$ cat config.mk
export PLATFORM = asap7
export DESIGN_NAME = change_dispenser
export DESIGN_NICKNAME = d
export VERILOG_FILES = /design/src/rtl/change_dispenser.sv
export SDC_FILE = /design/constraint.sdc
export NUM_CORES = 1
export LEC_CHECK = 0
export BUFFER_PORTS_ARGS = -buffer_cell BUFx2_ASAP7_75t_R
export CORE_ASPECT_RATIO = 0.8
export CORE_MARGIN = 0.75
export CORE_UTILIZATION = 50
export CORNER = WC
export CTS_BUF_LIST = BUFx8_ASAP7_75t_R
export CTS_CLUSTER_SIZE = 12
export DETAILED_ROUTE_END_ITERATION = 12
export HOLD_SLACK_MARGIN = 15.0
export PLACE_DENSITY = 0.78
export SYNTH_ARGS = -nofsm -noshare
export SYNTH_HDL_FRONTEND = slang
export SYNTH_SLANG_ARGS = --single-unit
$ cat constraint.sdc
# times in ps, capacitances in fF
create_clock -name clk -period 680 [get_ports clk]
set_input_delay 204 -clock clk [delete_from_list [all_inputs] [get_ports clk]]
set_output_delay 204 -clock clk [all_outputs]
set_load 1 [all_outputs]
$ cat src/rtl/change_dispenser.sv
// Greedy coin-change dispenser with three finite inventories (10/5/1 units).
// Define CHANGE_DISP_GAP_EN to insert one idle GAP cycle after every ejected coin.
module change_dispenser #(
  parameter logic [3:0] INIT_A = 4'd8,
  parameter logic [3:0] INIT_B = 4'd8,
  parameter logic [3:0] INIT_C = 4'd15
) (
  input  logic       clk,
  input  logic       rst,
  input  logic       req,
  input  logic [5:0] amount,
  input  logic       refill,
  output logic       coin_a,
  output logic       coin_b,
  output logic       coin_c,
  output logic       busy,
  output logic       done,
  output logic       short,
  output logic [5:0] remaining,
  output logic       empty_a,
  output logic       empty_b,
  output logic       empty_c
);

  localparam logic [1:0] IDLE = 2'd0;
  localparam logic [1:0] DISP = 2'd1;
  localparam logic [1:0] GAP  = 2'd2;
  localparam logic [1:0] DONE = 2'd3;

  logic [1:0] state_q, state_d;
  logic [3:0] cnt_a_q, cnt_a_d;
  logic [3:0] cnt_b_q, cnt_b_d;
  logic [3:0] cnt_c_q, cnt_c_d;
  logic [5:0] rem_q, rem_d;
  logic       coin_a_q, coin_a_d;
  logic       coin_b_q, coin_b_d;
  logic       coin_c_q, coin_c_d;
  logic       busy_q, busy_d;
  logic       done_q, done_d;
  logic       short_q, short_d;
  logic [1:0] after_coin;

`ifdef CHANGE_DISP_GAP_EN
  assign after_coin = GAP;
`else
  assign after_coin = DISP;
`endif

  always_comb begin
    state_d  = state_q;
    cnt_a_d  = cnt_a_q;
    cnt_b_d  = cnt_b_q;
    cnt_c_d  = cnt_c_q;
    rem_d    = rem_q;
    coin_a_d = 1'b0;
    coin_b_d = 1'b0;
    coin_c_d = 1'b0;
    busy_d   = busy_q;
    done_d   = 1'b0;
    short_d  = short_q;
    case (state_q)
      IDLE: begin
        // Refill takes priority over a simultaneous request.
        if (refill) begin
          cnt_a_d = INIT_A;
          cnt_b_d = INIT_B;
          cnt_c_d = INIT_C;
        end else if (req) begin
          rem_d   = amount;
          short_d = 1'b0;
          busy_d  = 1'b1;
          state_d = DISP;
        end
      end
      DISP: begin
        if (rem_q >= 6'd10 && cnt_a_q != 4'd0) begin
          coin_a_d = 1'b1;
          rem_d    = rem_q - 6'd10;
          cnt_a_d  = cnt_a_q - 4'd1;
          state_d  = after_coin;
        end else if (rem_q >= 6'd5 && cnt_b_q != 4'd0) begin
          coin_b_d = 1'b1;
          rem_d    = rem_q - 6'd5;
          cnt_b_d  = cnt_b_q - 4'd1;
          state_d  = after_coin;
        end else if (rem_q != 6'd0 && cnt_c_q != 4'd0) begin
          coin_c_d = 1'b1;
          rem_d    = rem_q - 6'd1;
          cnt_c_d  = cnt_c_q - 4'd1;
          state_d  = after_coin;
        end else begin
          done_d  = 1'b1;
          short_d = (rem_q != 6'd0);
          state_d = DONE;
        end
      end
      GAP: state_d = DISP;
      default: begin
        busy_d  = 1'b0;
        state_d = IDLE;
      end
    endcase
  end

  always_ff @(posedge clk or negedge rst) begin
    if (!rst) begin
      state_q  <= IDLE;
      cnt_a_q  <= INIT_A;
      cnt_b_q  <= INIT_B;
      cnt_c_q  <= INIT_C;
      rem_q    <= 6'd0;
      coin_a_q <= 1'b0;
      coin_b_q <= 1'b0;
      coin_c_q <= 1'b0;
      busy_q   <= 1'b0;
      done_q   <= 1'b0;
      short_q  <= 1'b0;
    end else begin
      state_q  <= state_d;
      cnt_a_q  <= cnt_a_d;
      cnt_b_q  <= cnt_b_d;
      cnt_c_q  <= cnt_c_d;
      rem_q    <= rem_d;
      coin_a_q <= coin_a_d;
      coin_b_q <= coin_b_d;
      coin_c_q <= coin_c_d;
      busy_q   <= busy_d;
      done_q   <= done_d;
      short_q  <= short_d;
    end
  end

  assign coin_a    = coin_a_q;
  assign coin_b    = coin_b_q;
  assign coin_c    = coin_c_q;
  assign busy      = busy_q;
  assign done      = done_q;
  assign short     = short_q;
  assign remaining = rem_q;
  assign empty_a   = (cnt_a_q == 4'd0);
  assign empty_b   = (cnt_b_q == 4'd0);
  assign empty_c   = (cnt_c_q == 4'd0);

endmodule
# Yosys cells after proc, flatten, opt, wreduce, memory -nomap -nowiden
# Cells that the tools add are included.
# Widths: inputs -> output; s select.
# totals
reg_bits	26
output_inout_bits	15
elab_cells	97
# op_classes
n_addsub	6
magnitude_cmp	2
n_eq_ne	12
n_mux	45
bitwise	1
n_reduce_logical	20
# op_table
cell	count
$mux 4	8
$mux 6	5
$pmux 4 s2	3
$mux 1	20
$ne 2x2->1 const B	9
$logic_not 4->1	3
$pmux 6 s2	1
$reduce_bool 4->1	3
$sub 4x1->4 const B	3
$mux 2	5
$reduce_and 4->1	2
$ge 6x3->1 const B	1
$ge 6x4->1 const B	1
$pmux 2 s3	1
$reduce_and 3->1	2
$reduce_and 6->1	1
$reduce_bool 6->1	1
$sub 6x1->6 const B	1
$sub 6x3->6 const B	1
$sub 6x4->6 const B	1
$reduce_and 5->1	1
$ne 4x4->1 const B	1
$pmux 1 s2	2
$logic_and 1x1->1	3
other kinds (7)	7

# Depth between registers and ports, before layout
# Gate-level depths: netlist (run 1).
# depth
word_depth	6
ltp_mapped	9
ltp_nobuf	6

# Worst setup path before layout (run 1)
# No wires, ideal clock.
# synth_timing
kind	reg-to-reg
start	register rem_q[4] (netlist: remaining[4])
end	register rem_q[2] (netlist: remaining[2])
t_arrival_ps	451.2
required_ps	669.4
slack_ps	218.2
stages_incl_launch_ff	8
n_path_buf	2
synth_period_minus_slack_ps	461.8
cell_sequence	DFFASRHQNx1 -> AND2x2 -> AO21x1 -> BUFx6f -> OA211x2 -> OR5x1 -> OA211x2 -> BUFx6f
# synth_via
elab_chain_cells	5
word_cells_on_any_way	11
# synth_lines
item	line_no	source
start: declaration	34	logic [5:0] rem_q, rem_d;
start signal: assignment	123	rem_q <= rem_d;
$ge 6x3->1	81	end else if (rem_q >= 6'd5 && cnt_b_q != 4'd0) begin
$logic_and 1x1->1	81	
$mux 6	81	
$mux 6	76	if (rem_q >= 6'd10 && cnt_a_q != 4'd0) begin
$pmux 6 s2	61	case (state_q)
# Parallel ways exist; a longest one is shown, timed or not.
# A chain may end at the register's enable or synchronous reset.

# Final worst setup path (run 1)
# layout_timing
start	register cnt_b_q[1]
end	output port empty_b
# layout_via
elab_chain_cells	1
# layout_lines
item	line_no	source
start: declaration	32	logic [3:0] cnt_b_q, cnt_b_d;
start signal: assignment	121	cnt_b_q <= cnt_b_d;
$logic_not 4->1	141	assign empty_b = (cnt_b_q == 4'd0);
end: declaration	21	output logic empty_b,
# No other way between the ends.

==> results of run 1 <==
-- registers in the layout (all words and copies together), names as in the netlist --
| name | flops |
|---|---|
| cnt_b_q | 4 |
| short | 1 |
| done | 1 |
| cnt_c_q | 4 |
| state_q | 2 |
| busy | 1 |
| cnt_a_q | 4 |
| coin_c | 1 |
| coin_b | 1 |
| coin_a | 1 |
| remaining | 6 |
-- worst max-delay path, stage by stage, from the launching register on --
cell and delay [ps]:
DFFASRHQNx1 110, AND4x1 98, BUFx2 51
-- cells by family (layout without fill, tap and decap cells) --
kind of cell,Yosys count,count (layout)
compound gates,54,54
flops,26,26
xor+xnor,2,2
simple gates,61,61
other cells,1,26
buf+inv,40,53
-- worst paths after layout --
kind	startpoint	to	slack, ps	depth (start not counted)
setup / recovery	cnt_b_q[1]$_DFFE_PN0P_	empty_b	152	2
hold reg to reg	cnt_c_q[0]$_DFFE_PN1P_	cnt_c_q[0]$_DFFE_PN1P_	105	1
max in group asynchronous	rst	cnt_a_q[3]$_DFFE_PN1P_	422	1
setup reg to reg	cnt_b_q[1]$_DFFE_PN0P_	remaining[4]$_DFFE_PN0P_	195	5
min in group asynchronous	rst	remaining[5]$_DFFE_PN0P_	171	1
hold / removal	cnt_c_q[0]$_DFFE_PN1P_	cnt_c_q[0]$_DFFE_PN1P_	105	1
-- synthesized netlist by cell type (all sizes together) --
cell type	count	area, um^2
DFFASRHQN	26	9.86
INV	26	1.17
AO21	16	1.44
AND3	15	1.31
BUF	14	1.47
OR3	11	0.962
AND4	10	1.04
AND2	8	0.700
AOI21	7	0.816
OA211	7	0.816
NOR2	6	0.525
AOI211	5	0.875
NAND2	5	0.437
AO211	4	0.933
OA21	4	0.408
OAI21	4	0.467
OR5	4	0.467
AO221	2	0.292
AO22	2	0.262
XOR2	2	0.321
AOI22	1	0.146
NAND3	1	0.160
OA221	1	0.233
OA22	1	0.146
OR2	1	0.0875
TIEHI	1	0.0437
-- layout make-up --
type	instances	area [um^2]
Fill cell	276	20.7
Multi-Input combinational cell	117	12.8
Tie cell	26	1.14
Tap cell	46	1.34
Timing Repair Buffer	24	1.75
Clock buffer	3	0.525
Inverter	26	1.17
Sequential cell	26	9.86
-- metrics by stage --
step / utilization, % / power, uW / cells / instance area (um^2) / setup WS (ps)
detailed placement: 57.0 / 251 / 265 / 28.1 / 200
global route: 58.1 / 287 / 268 / 28.6 / 138
CTS: 58.1 / 274 / 268 / 28.6 / 152
finish: 58.1 / 273 / 268 / 28.6 / 152
global placement: 57.0 / 249 / 265 / 28.1 / 205
floorplan: - / 235 / 209 / 26.5 / 218
-- layer usage --
metal	vias to the layer above	GRT usage, %
M2	999	20.7
M5	0	1.27
M4	14	2.67
M6	0	0
M1	700	-
M3	117	14.6
M7	-	0
-- power by group through the flow --
stage | logic, uW | registers (uW) | clock network (uW)
2_1_floorplan | 165 | 70.5 | 0
3_3_place_gp | 169 | 80.2 | 0
3_5_place_dp | 171 | 80.5 | 0
4_1_cts | 171 | 79.9 | 22.6
5_1_grt | 182 | 81.7 | 23.7
6_report | 171 | 79.9 | 22.2
==> results.toml, run 1 <==
[die]
ioPinCount = 25
rows = 23
fp.dieArea_um2 = 74.5
initial_core_util_pct = 51.5
core_um2 = 49.3
die_w_um = 9.47
fp.dieH_um = 7.87

[layout]
diodes = 0
layout-area-overhead-vs-synth_pct = 12.8
final_cell_mix = "26 x DFFASRHQNx1, 26 x TIEHIx1, 24 x INVx1, 24 x BUFx2, 15 x AND3x1"
layout-drive-gt1-share_pct = 27.5
nets = 234

[sta]
fin_crit_ps = 528
drv_slew = 0
max_slew_margin_pct = 41.5
max_freq_ghz = 1.89
setup_viol_count_final = 0
finalSetupTns_ps = 0
period_share_pct = 77.7
clock_skew_ps = 2.91
rsz0062_at_grt = "no"
hold_viol = 0
worst_slew_pin_slew_ps = 187
whs_ps = 105

[synthesis]
synth-xor-area-share_pct = 1.26
yosysWarningCount = 1
synth_fa_ha_area_share_pct = 0
synth.distinct_cells = 31
synth_cells = 184
synth_seq_cells = 26
yosys.area_share.simple_pct = 22.4
synth_area_per_cell_um2 = 0.138
synth_compound_area_share_pct = 26.9
synth_comb_area_leader = "compound AO/OA/AOI/OAI gates"
yosysSeqAreaShare_pct = 38.8
syn_area_um2 = 25.4

[global_routing]
grt-ovfl-total = 0
grt_pass1_vias = 1647
track_usage_pct = 8.02
grt_pass1_wl_um = 750
grt_start_max_net_pins = 27

[pwr]
swShare_pct = 41.8
pwr_density_cell_mw_per_mm2 = 9550
seqPwrFrac_pct = 29.2
internal-power_uw = 159
combinationalPowerShare_pct = 62.6
p_clk_share_pct = 8.1
ir_worst_vdd_mv = 3.16
switchingPower_uw = 114
p_leak_uw = 0.254

[outcome]
status = "completed"

[route]
ant_nets = 0
via_per_inst = 6.83
via_count = 1830
drt_first_pass_iters = 2
drc_errors = 0
wl_m4_um = 54
wl_m2_um = 185
wl_per_cell_um = 1.70
routed-wl-m3_um = 208
drt_iter0_markers = 27
routed_wl_um = 456
dr.max_layer_used = "M5"

[clocking]
clock_sinks = 26
clock-root-buffer = "BUFx8"
cts_tree = "built"
path_clk_slew_ps = 25
cts.hold.buffers_added = 0
cts_setup_buffers = 0
cts_resized = 0
clkLatencyLatePin_ps = 65
cts_buffers = 3
clk_path_buf_depth = 2
cts_max_level = 1

[critical_path]
crit_type = "reg2out"
end_kind = "output port"
cp-start-kind = "flip-flop"
crit_required_ps = 476
crit_fanout = 7
cp.arrival_ps = 324

[placement]
place_congestion = 0.568
hpwlAfterDp_um = 337
portBuffers = 24

[min_path]
hold_class = "reg2reg"

[flow_run]
drv_cap = 0
Power figures use the tool's default switching activity.
==> run 2, diff against run 1 <==
Clock period 680 ps to 505 ps, I/O delays scaled along.
==> run 2 against run 1 <==
Net effect:
- flip-flop and latch count stayed put
- sequential share of layout area down 0.89 points
- register-to-register slack worse by 160 ps
- clock power increased by 62%
- highest routed layer unchanged
- largest power group unchanged
==> results.toml, run 2 (synthesis gave the netlist of run 1 again) <==
[placement]
hpwlAfterDp_um = 361
place_congestion = 0.577
place_ws_ps = 40.1
portBuffers = 24

[critical_path]
crit_required_ps = 354
crit_fanout = 6
crit_type = "reg2out"
reg2reg_depth = 5
cp-start-kind = "flip-flop"
regToRegSetupSlack_ps = 36
cpPeakStageDelay_ps = 113
end_kind = "output port"
cp.arrival_ps = 327
slowest_stage = "DFFASRHQNx1"
r2r-end = "remaining[4]$_DFFE_PN0P_"
crit_chain = "AND4x1 -> BUFx2 -> BUFx2"
r2r_start = "remaining[3]$_DFFE_PN0P_"
crit_top_cell = "BUFx2"

[sta]
finalSetupTns_ps = 0
clock_skew_ps = 2.92
fin_crit_ps = 479
drv_slew = 0
period_share_pct = 94.8
setup_viol_count_final = 0
worst_slew_pin_slew_ps = 194
rsz0062_at_grt = "no"
hold_viol = 0
max_freq_ghz = 2.09
max_slew_margin_pct = 39.5
layout_setup_ws_ps = 26.4

[route]
wl_per_cell_um = 1.72
via_count = 1908
drt_iter0_markers = 41
drc_errors = 0
routed-wl-m3_um = 224
wl_m2_um = 188
routed_wl_um = 476
ant_nets = 0
via_per_inst = 6.89
wl_m4_um = 52
drt_first_pass_iters = 4

[pwr]
ir_worst_vdd_mv = 4.44
p_leak_uw = 0.269
pwr_density_cell_mw_per_mm2 = 13000

[layout]
final_cell_mix = "32 x BUFx2, 26 x DFFASRHQNx1, 26 x TIEHIx1"
layout-area-overhead-vs-synth_pct = 15.7
layout-drive-gt1-share_pct = 30.3
largest_register_ff_count = 6
mostFrequentLayoutCell = "BUFx2"
diodes = 0
nets = 242

[global_routing]
grt_start_max_net_pins = 27
track_usage_pct = 8.63
grt-ovfl-total = 0
grt_pass1_wl_um = 810
grt_pass1_vias = 1744

[clocking]
clock_sinks = 26
cts_buffers = 3
cts_max_level = 1
cts.hold.buffers_added = 0
cts_tree = "built"
clk_path_buf_depth = 2
path_clk_slew_ps = 26
clkLatencyLatePin_ps = 65
clock-root-buffer = "BUFx8"
cts_setup_buffers = 0
cts_resized = 0

[min_path]
min_from = "busy$_DFFE_PN0P_"
holdPathEnd = "busy$_DFFE_PN0P_"
hold_class = "reg2reg"
hold_depth = 2

[die]
initial_core_util_pct = 51.5
ioPinCount = 25
fp.dieH_um = 7.87
fp.dieArea_um2 = 74.5
die_w_um = 9.47
core_um2 = 49.3
rows = 23

[outcome]
status = "completed"

[flow_run]
drv_cap = 0
==> run 2: final cells by class <==
type | instances | area (um^2)
multi-input combinational | 117 | 12.8
fill | 278 | 19.9
inverter | 26 | 1.17
clock buffer | 4 | 0.700
timing repair buffer | 32 | 2.33
sequential | 26 | 9.86
tap | 46 | 1.34
tie | 26 | 1.14
==> run 2: stage by stage <==
| step | area (um^2) | util, % | instances | hold WS [ps] | power [uW] |
|---|---|---|---|---|---|
| after floorplan | 26.5 | - | 209 | 96.9 | 317 |
| after global placement | 28.7 | 58.2 | 273 | 106 | 343 |
| after detailed placement | 28.7 | 58.2 | 273 | 106 | 346 |
| after CTS | 29.4 | 59.6 | 277 | 106 | 382 |
| after global routing | 29.4 | 59.6 | 277 | 109 | 401 |
| final | 29.4 | 59.6 | 277 | 105 | 382 |
==> run 2: worst max path at each step <==
stage	start	end	slack [ps]	cells past startpoint
2_1_floorplan	remaining[4]$_DFFE_PN0P_	remaining[2]$_DFFE_PN0P_	43	7
3_3_place_gp	remaining[3]$_DFFE_PN0P_	remaining[4]$_DFFE_PN0P_	47	5
3_5_place_dp	remaining[3]$_DFFE_PN0P_	remaining[4]$_DFFE_PN0P_	40	5
4_1_cts	cnt_b_q[1]$_DFFE_PN0P_	empty_b	26	3
5_1_grt	cnt_b_q[1]$_DFFE_PN0P_	empty_b	12	3
6_report	cnt_b_q[1]$_DFFE_PN0P_	empty_b	26	3
==> run 2: where the power goes <==
group	switching, uW	total [uW]	internal (uW)
sequential	22.2	103	80.7
combinational	121	243	122
clock	14.9	36.0	21.1
==> run 2: critical path, delay by kind of cell, from the launching register on <==
family	cells	cell delay, ps
DFF	1	113
buffers and inverters	2	86
and+or+nand+nor	1	62
==> run 2: routing by layer <==
metal  track usage [%]  share of wire [%]
M4                2.40                 11
M7                   0                  0
M6                   0                  0
M2                21.5                 39
M5                1.81                1.9
M3                16.4                 47
==> run 3, diff against run 2 <==
--- a/constraint.sdc
+++ b/constraint.sdc
@@ -4,2 +4,2 @@
 set_output_delay 151.5 -clock clk [all_outputs]
-set_load 1 [all_outputs]
+set_load 10 [all_outputs]
==> run 3 against run 2 <==
Net effect:
- die area unchanged
- final cell count up 1.4%
- combinational power up 21%
- core utilization up 0.62 points
- via count down 0.89%
- global-route usage down 0.48 points
- clock power about the same
- design area up 1.0%
- first-iteration DRC count down 24%
- register-to-register slack better by 2 ps
- flip-flop and latch count unchanged
- largest cell class unchanged
==> results.toml, run 3 (synthesis gave the netlist of run 1 again) <==
[sta]
rsz0062_at_grt = "no"
worst_slew_pin_slew_ps = 198
finalSetupTns_ps = 0
fin_crit_ps = 481
clock_skew_ps = 3.05
setup_viol_count_final = 0
hold_viol = 0
max_freq_ghz = 2.08
max_slew_margin_pct = 38.0
drv_slew = 0
period_share_pct = 95.3

[critical_path]
r2r_start = "remaining[3]$_DFFE_PN0P_"
critPathCapture = "remaining[2]"
slowest_stage = "DFFASRHQNx1"
reg2reg_depth = 5
cp_num_cells = 2
end_kind = "output port"
r2r-end = "remaining[4]$_DFFE_PN0P_"
cp-start-kind = "flip-flop"
crit_fanout = 8
crit_start = "remaining[2]$_DFFE_PN0P_"
cpPeakStageDelay_ps = 129
crit_chain = "INVx1 -> BUFx2"
path_buf_inv = 2
regToRegSetupSlack_ps = 37
path_delay_family = "buffers and inverters"
cp.arrival_ps = 330
crit_required_ps = 354
crit_type = "reg2out"

[layout]
fin_area_um2 = 29.7
regArea_um2 = 9.86
layout-drive-gt1-share_pct = 31.5
layout-area-overhead-vs-synth_pct = 16.9
fill_cells = 274
largest_register_ff_count = 6
nets = 246
final_util_pct = 60.2
final_cell_mix = "35 x BUFx2, 26 x DFFASRHQNx1, 26 x TIEHIx1"
multi_input_area_um2 = 12.8
diodes = 0
mostFrequentLayoutCell = "BUFx2"

[clocking]
cts_buffers = 3
clk_path_buf_depth = 2
clock-root-buffer = "BUFx8"
path_clk_slew_ps = 26
clock_sinks = 26
cts.hold.buffers_added = 0
cts_max_level = 1
clkLatencyLatePin_ps = 65
cts_tree = "built"

[global_routing]
track_usage_pct = 8.14
grt_pass1_wl_um = 770
grt-ovfl-total = 0
grt_start_max_net_pins = 27
grt_pass1_vias = 1694

[route]
wl_per_cell_um = 1.65
wl_m2_um = 191
drt_first_pass_iters = 3
routed_wl_um = 464
ant_nets = 0
via_per_inst = 6.73
routed-wl-m3_um = 214
drt_iter0_markers = 31
dr.max_layer_used = "M5"
drc_errors = 0
wl_m4_um = 48
via_count = 1891

[die]
rows = 23
initial_core_util_pct = 51.5
fp.dieArea_um2 = 74.5
fp.dieH_um = 7.87
die_w_um = 9.47
ioPinCount = 25
core_um2 = 49.3

[placement]
hpwlAfterDp_um = 350
place_congestion = 0.579
placed_cell_area_um2 = 28.8
portBuffers = 24

[outcome]
status = "completed"

[min_path]
hold_class = "reg2reg"

[pwr]
pwr_density_cell_mw_per_mm2 = 14500
ir_worst_vdd_mv = 4.84
p_leak_uw = 0.274

[flow_run]
drv_cap = 0
## run 3: layer usage
layer	track usage (%)	vias up
M4	2.45	14
M6	0	0
M1	-	725
M5	1.69	0
M7	0	-
M2	19.9	1028
M3	15.7	124
## run 3: cell type report
class	instances	share of cell area, %
multi-input cells	117	43.3
inverters	26	3.93
well taps	46	4.52
tie cells	26	3.83
repair buffers	36	8.89
flip-flops and latches	26	33.2
clock buffers	4	2.36
## run 3: through the flow
step	setup WS (ps)	power (uW)	hold WS, ps	std cells
floorplan	23.4	360	96.9	209
global placement	46.6	390	105	275
detailed placement	40.8	392	105	275
CTS	7.04	428	105	279
global route	15.8	448	112	281
finish	23.8	431	105	281
## run 3: power by group
| part | leakage [uW] | internal, uW | switching, uW |
|---|---|---|---|
| Sequential | 0.0606 | 80.7 | 19.5 |
| Clock | 0.0132 | 21.1 | 14.7 |
| Combinational | 0.200 | 126 | 168 |
| Total | 0.274 | 228 | 203 |
## run 3: timing repair
action	CTS	global route
resized for setup	1	0
pin swaps	0	0
setup buffers	0	2
setup endpoints to repair	1	1
## run 3: how the worst min path moves through the flow
stage                           start                      to  slack, ps  cells after the start
5_1_grt        cnt_c_q[3]$_DFFE_PN1P_  cnt_c_q[3]$_DFFE_PN1P_        112                      2
6_report             busy$_DFFE_PN0P_        busy$_DFFE_PN0P_        105                      2
2_1_floorplan  cnt_c_q[0]$_DFFE_PN1P_  cnt_c_q[0]$_DFFE_PN1P_         97                      1
4_1_cts              busy$_DFFE_PN0P_        busy$_DFFE_PN0P_        105                      2
3_5_place_dp         busy$_DFFE_PN0P_        busy$_DFFE_PN0P_        105                      2
3_3_place_gp         busy$_DFFE_PN0P_        busy$_DFFE_PN0P_        105                      2
## run 3: worst register-to-register path: stages, from the launching register on
cell and delay, ps:
DFFASRHQNx1 120, AND3x1 77, AO21x2 62, AND4x2 89, AO211x2 54, AND4x1 41
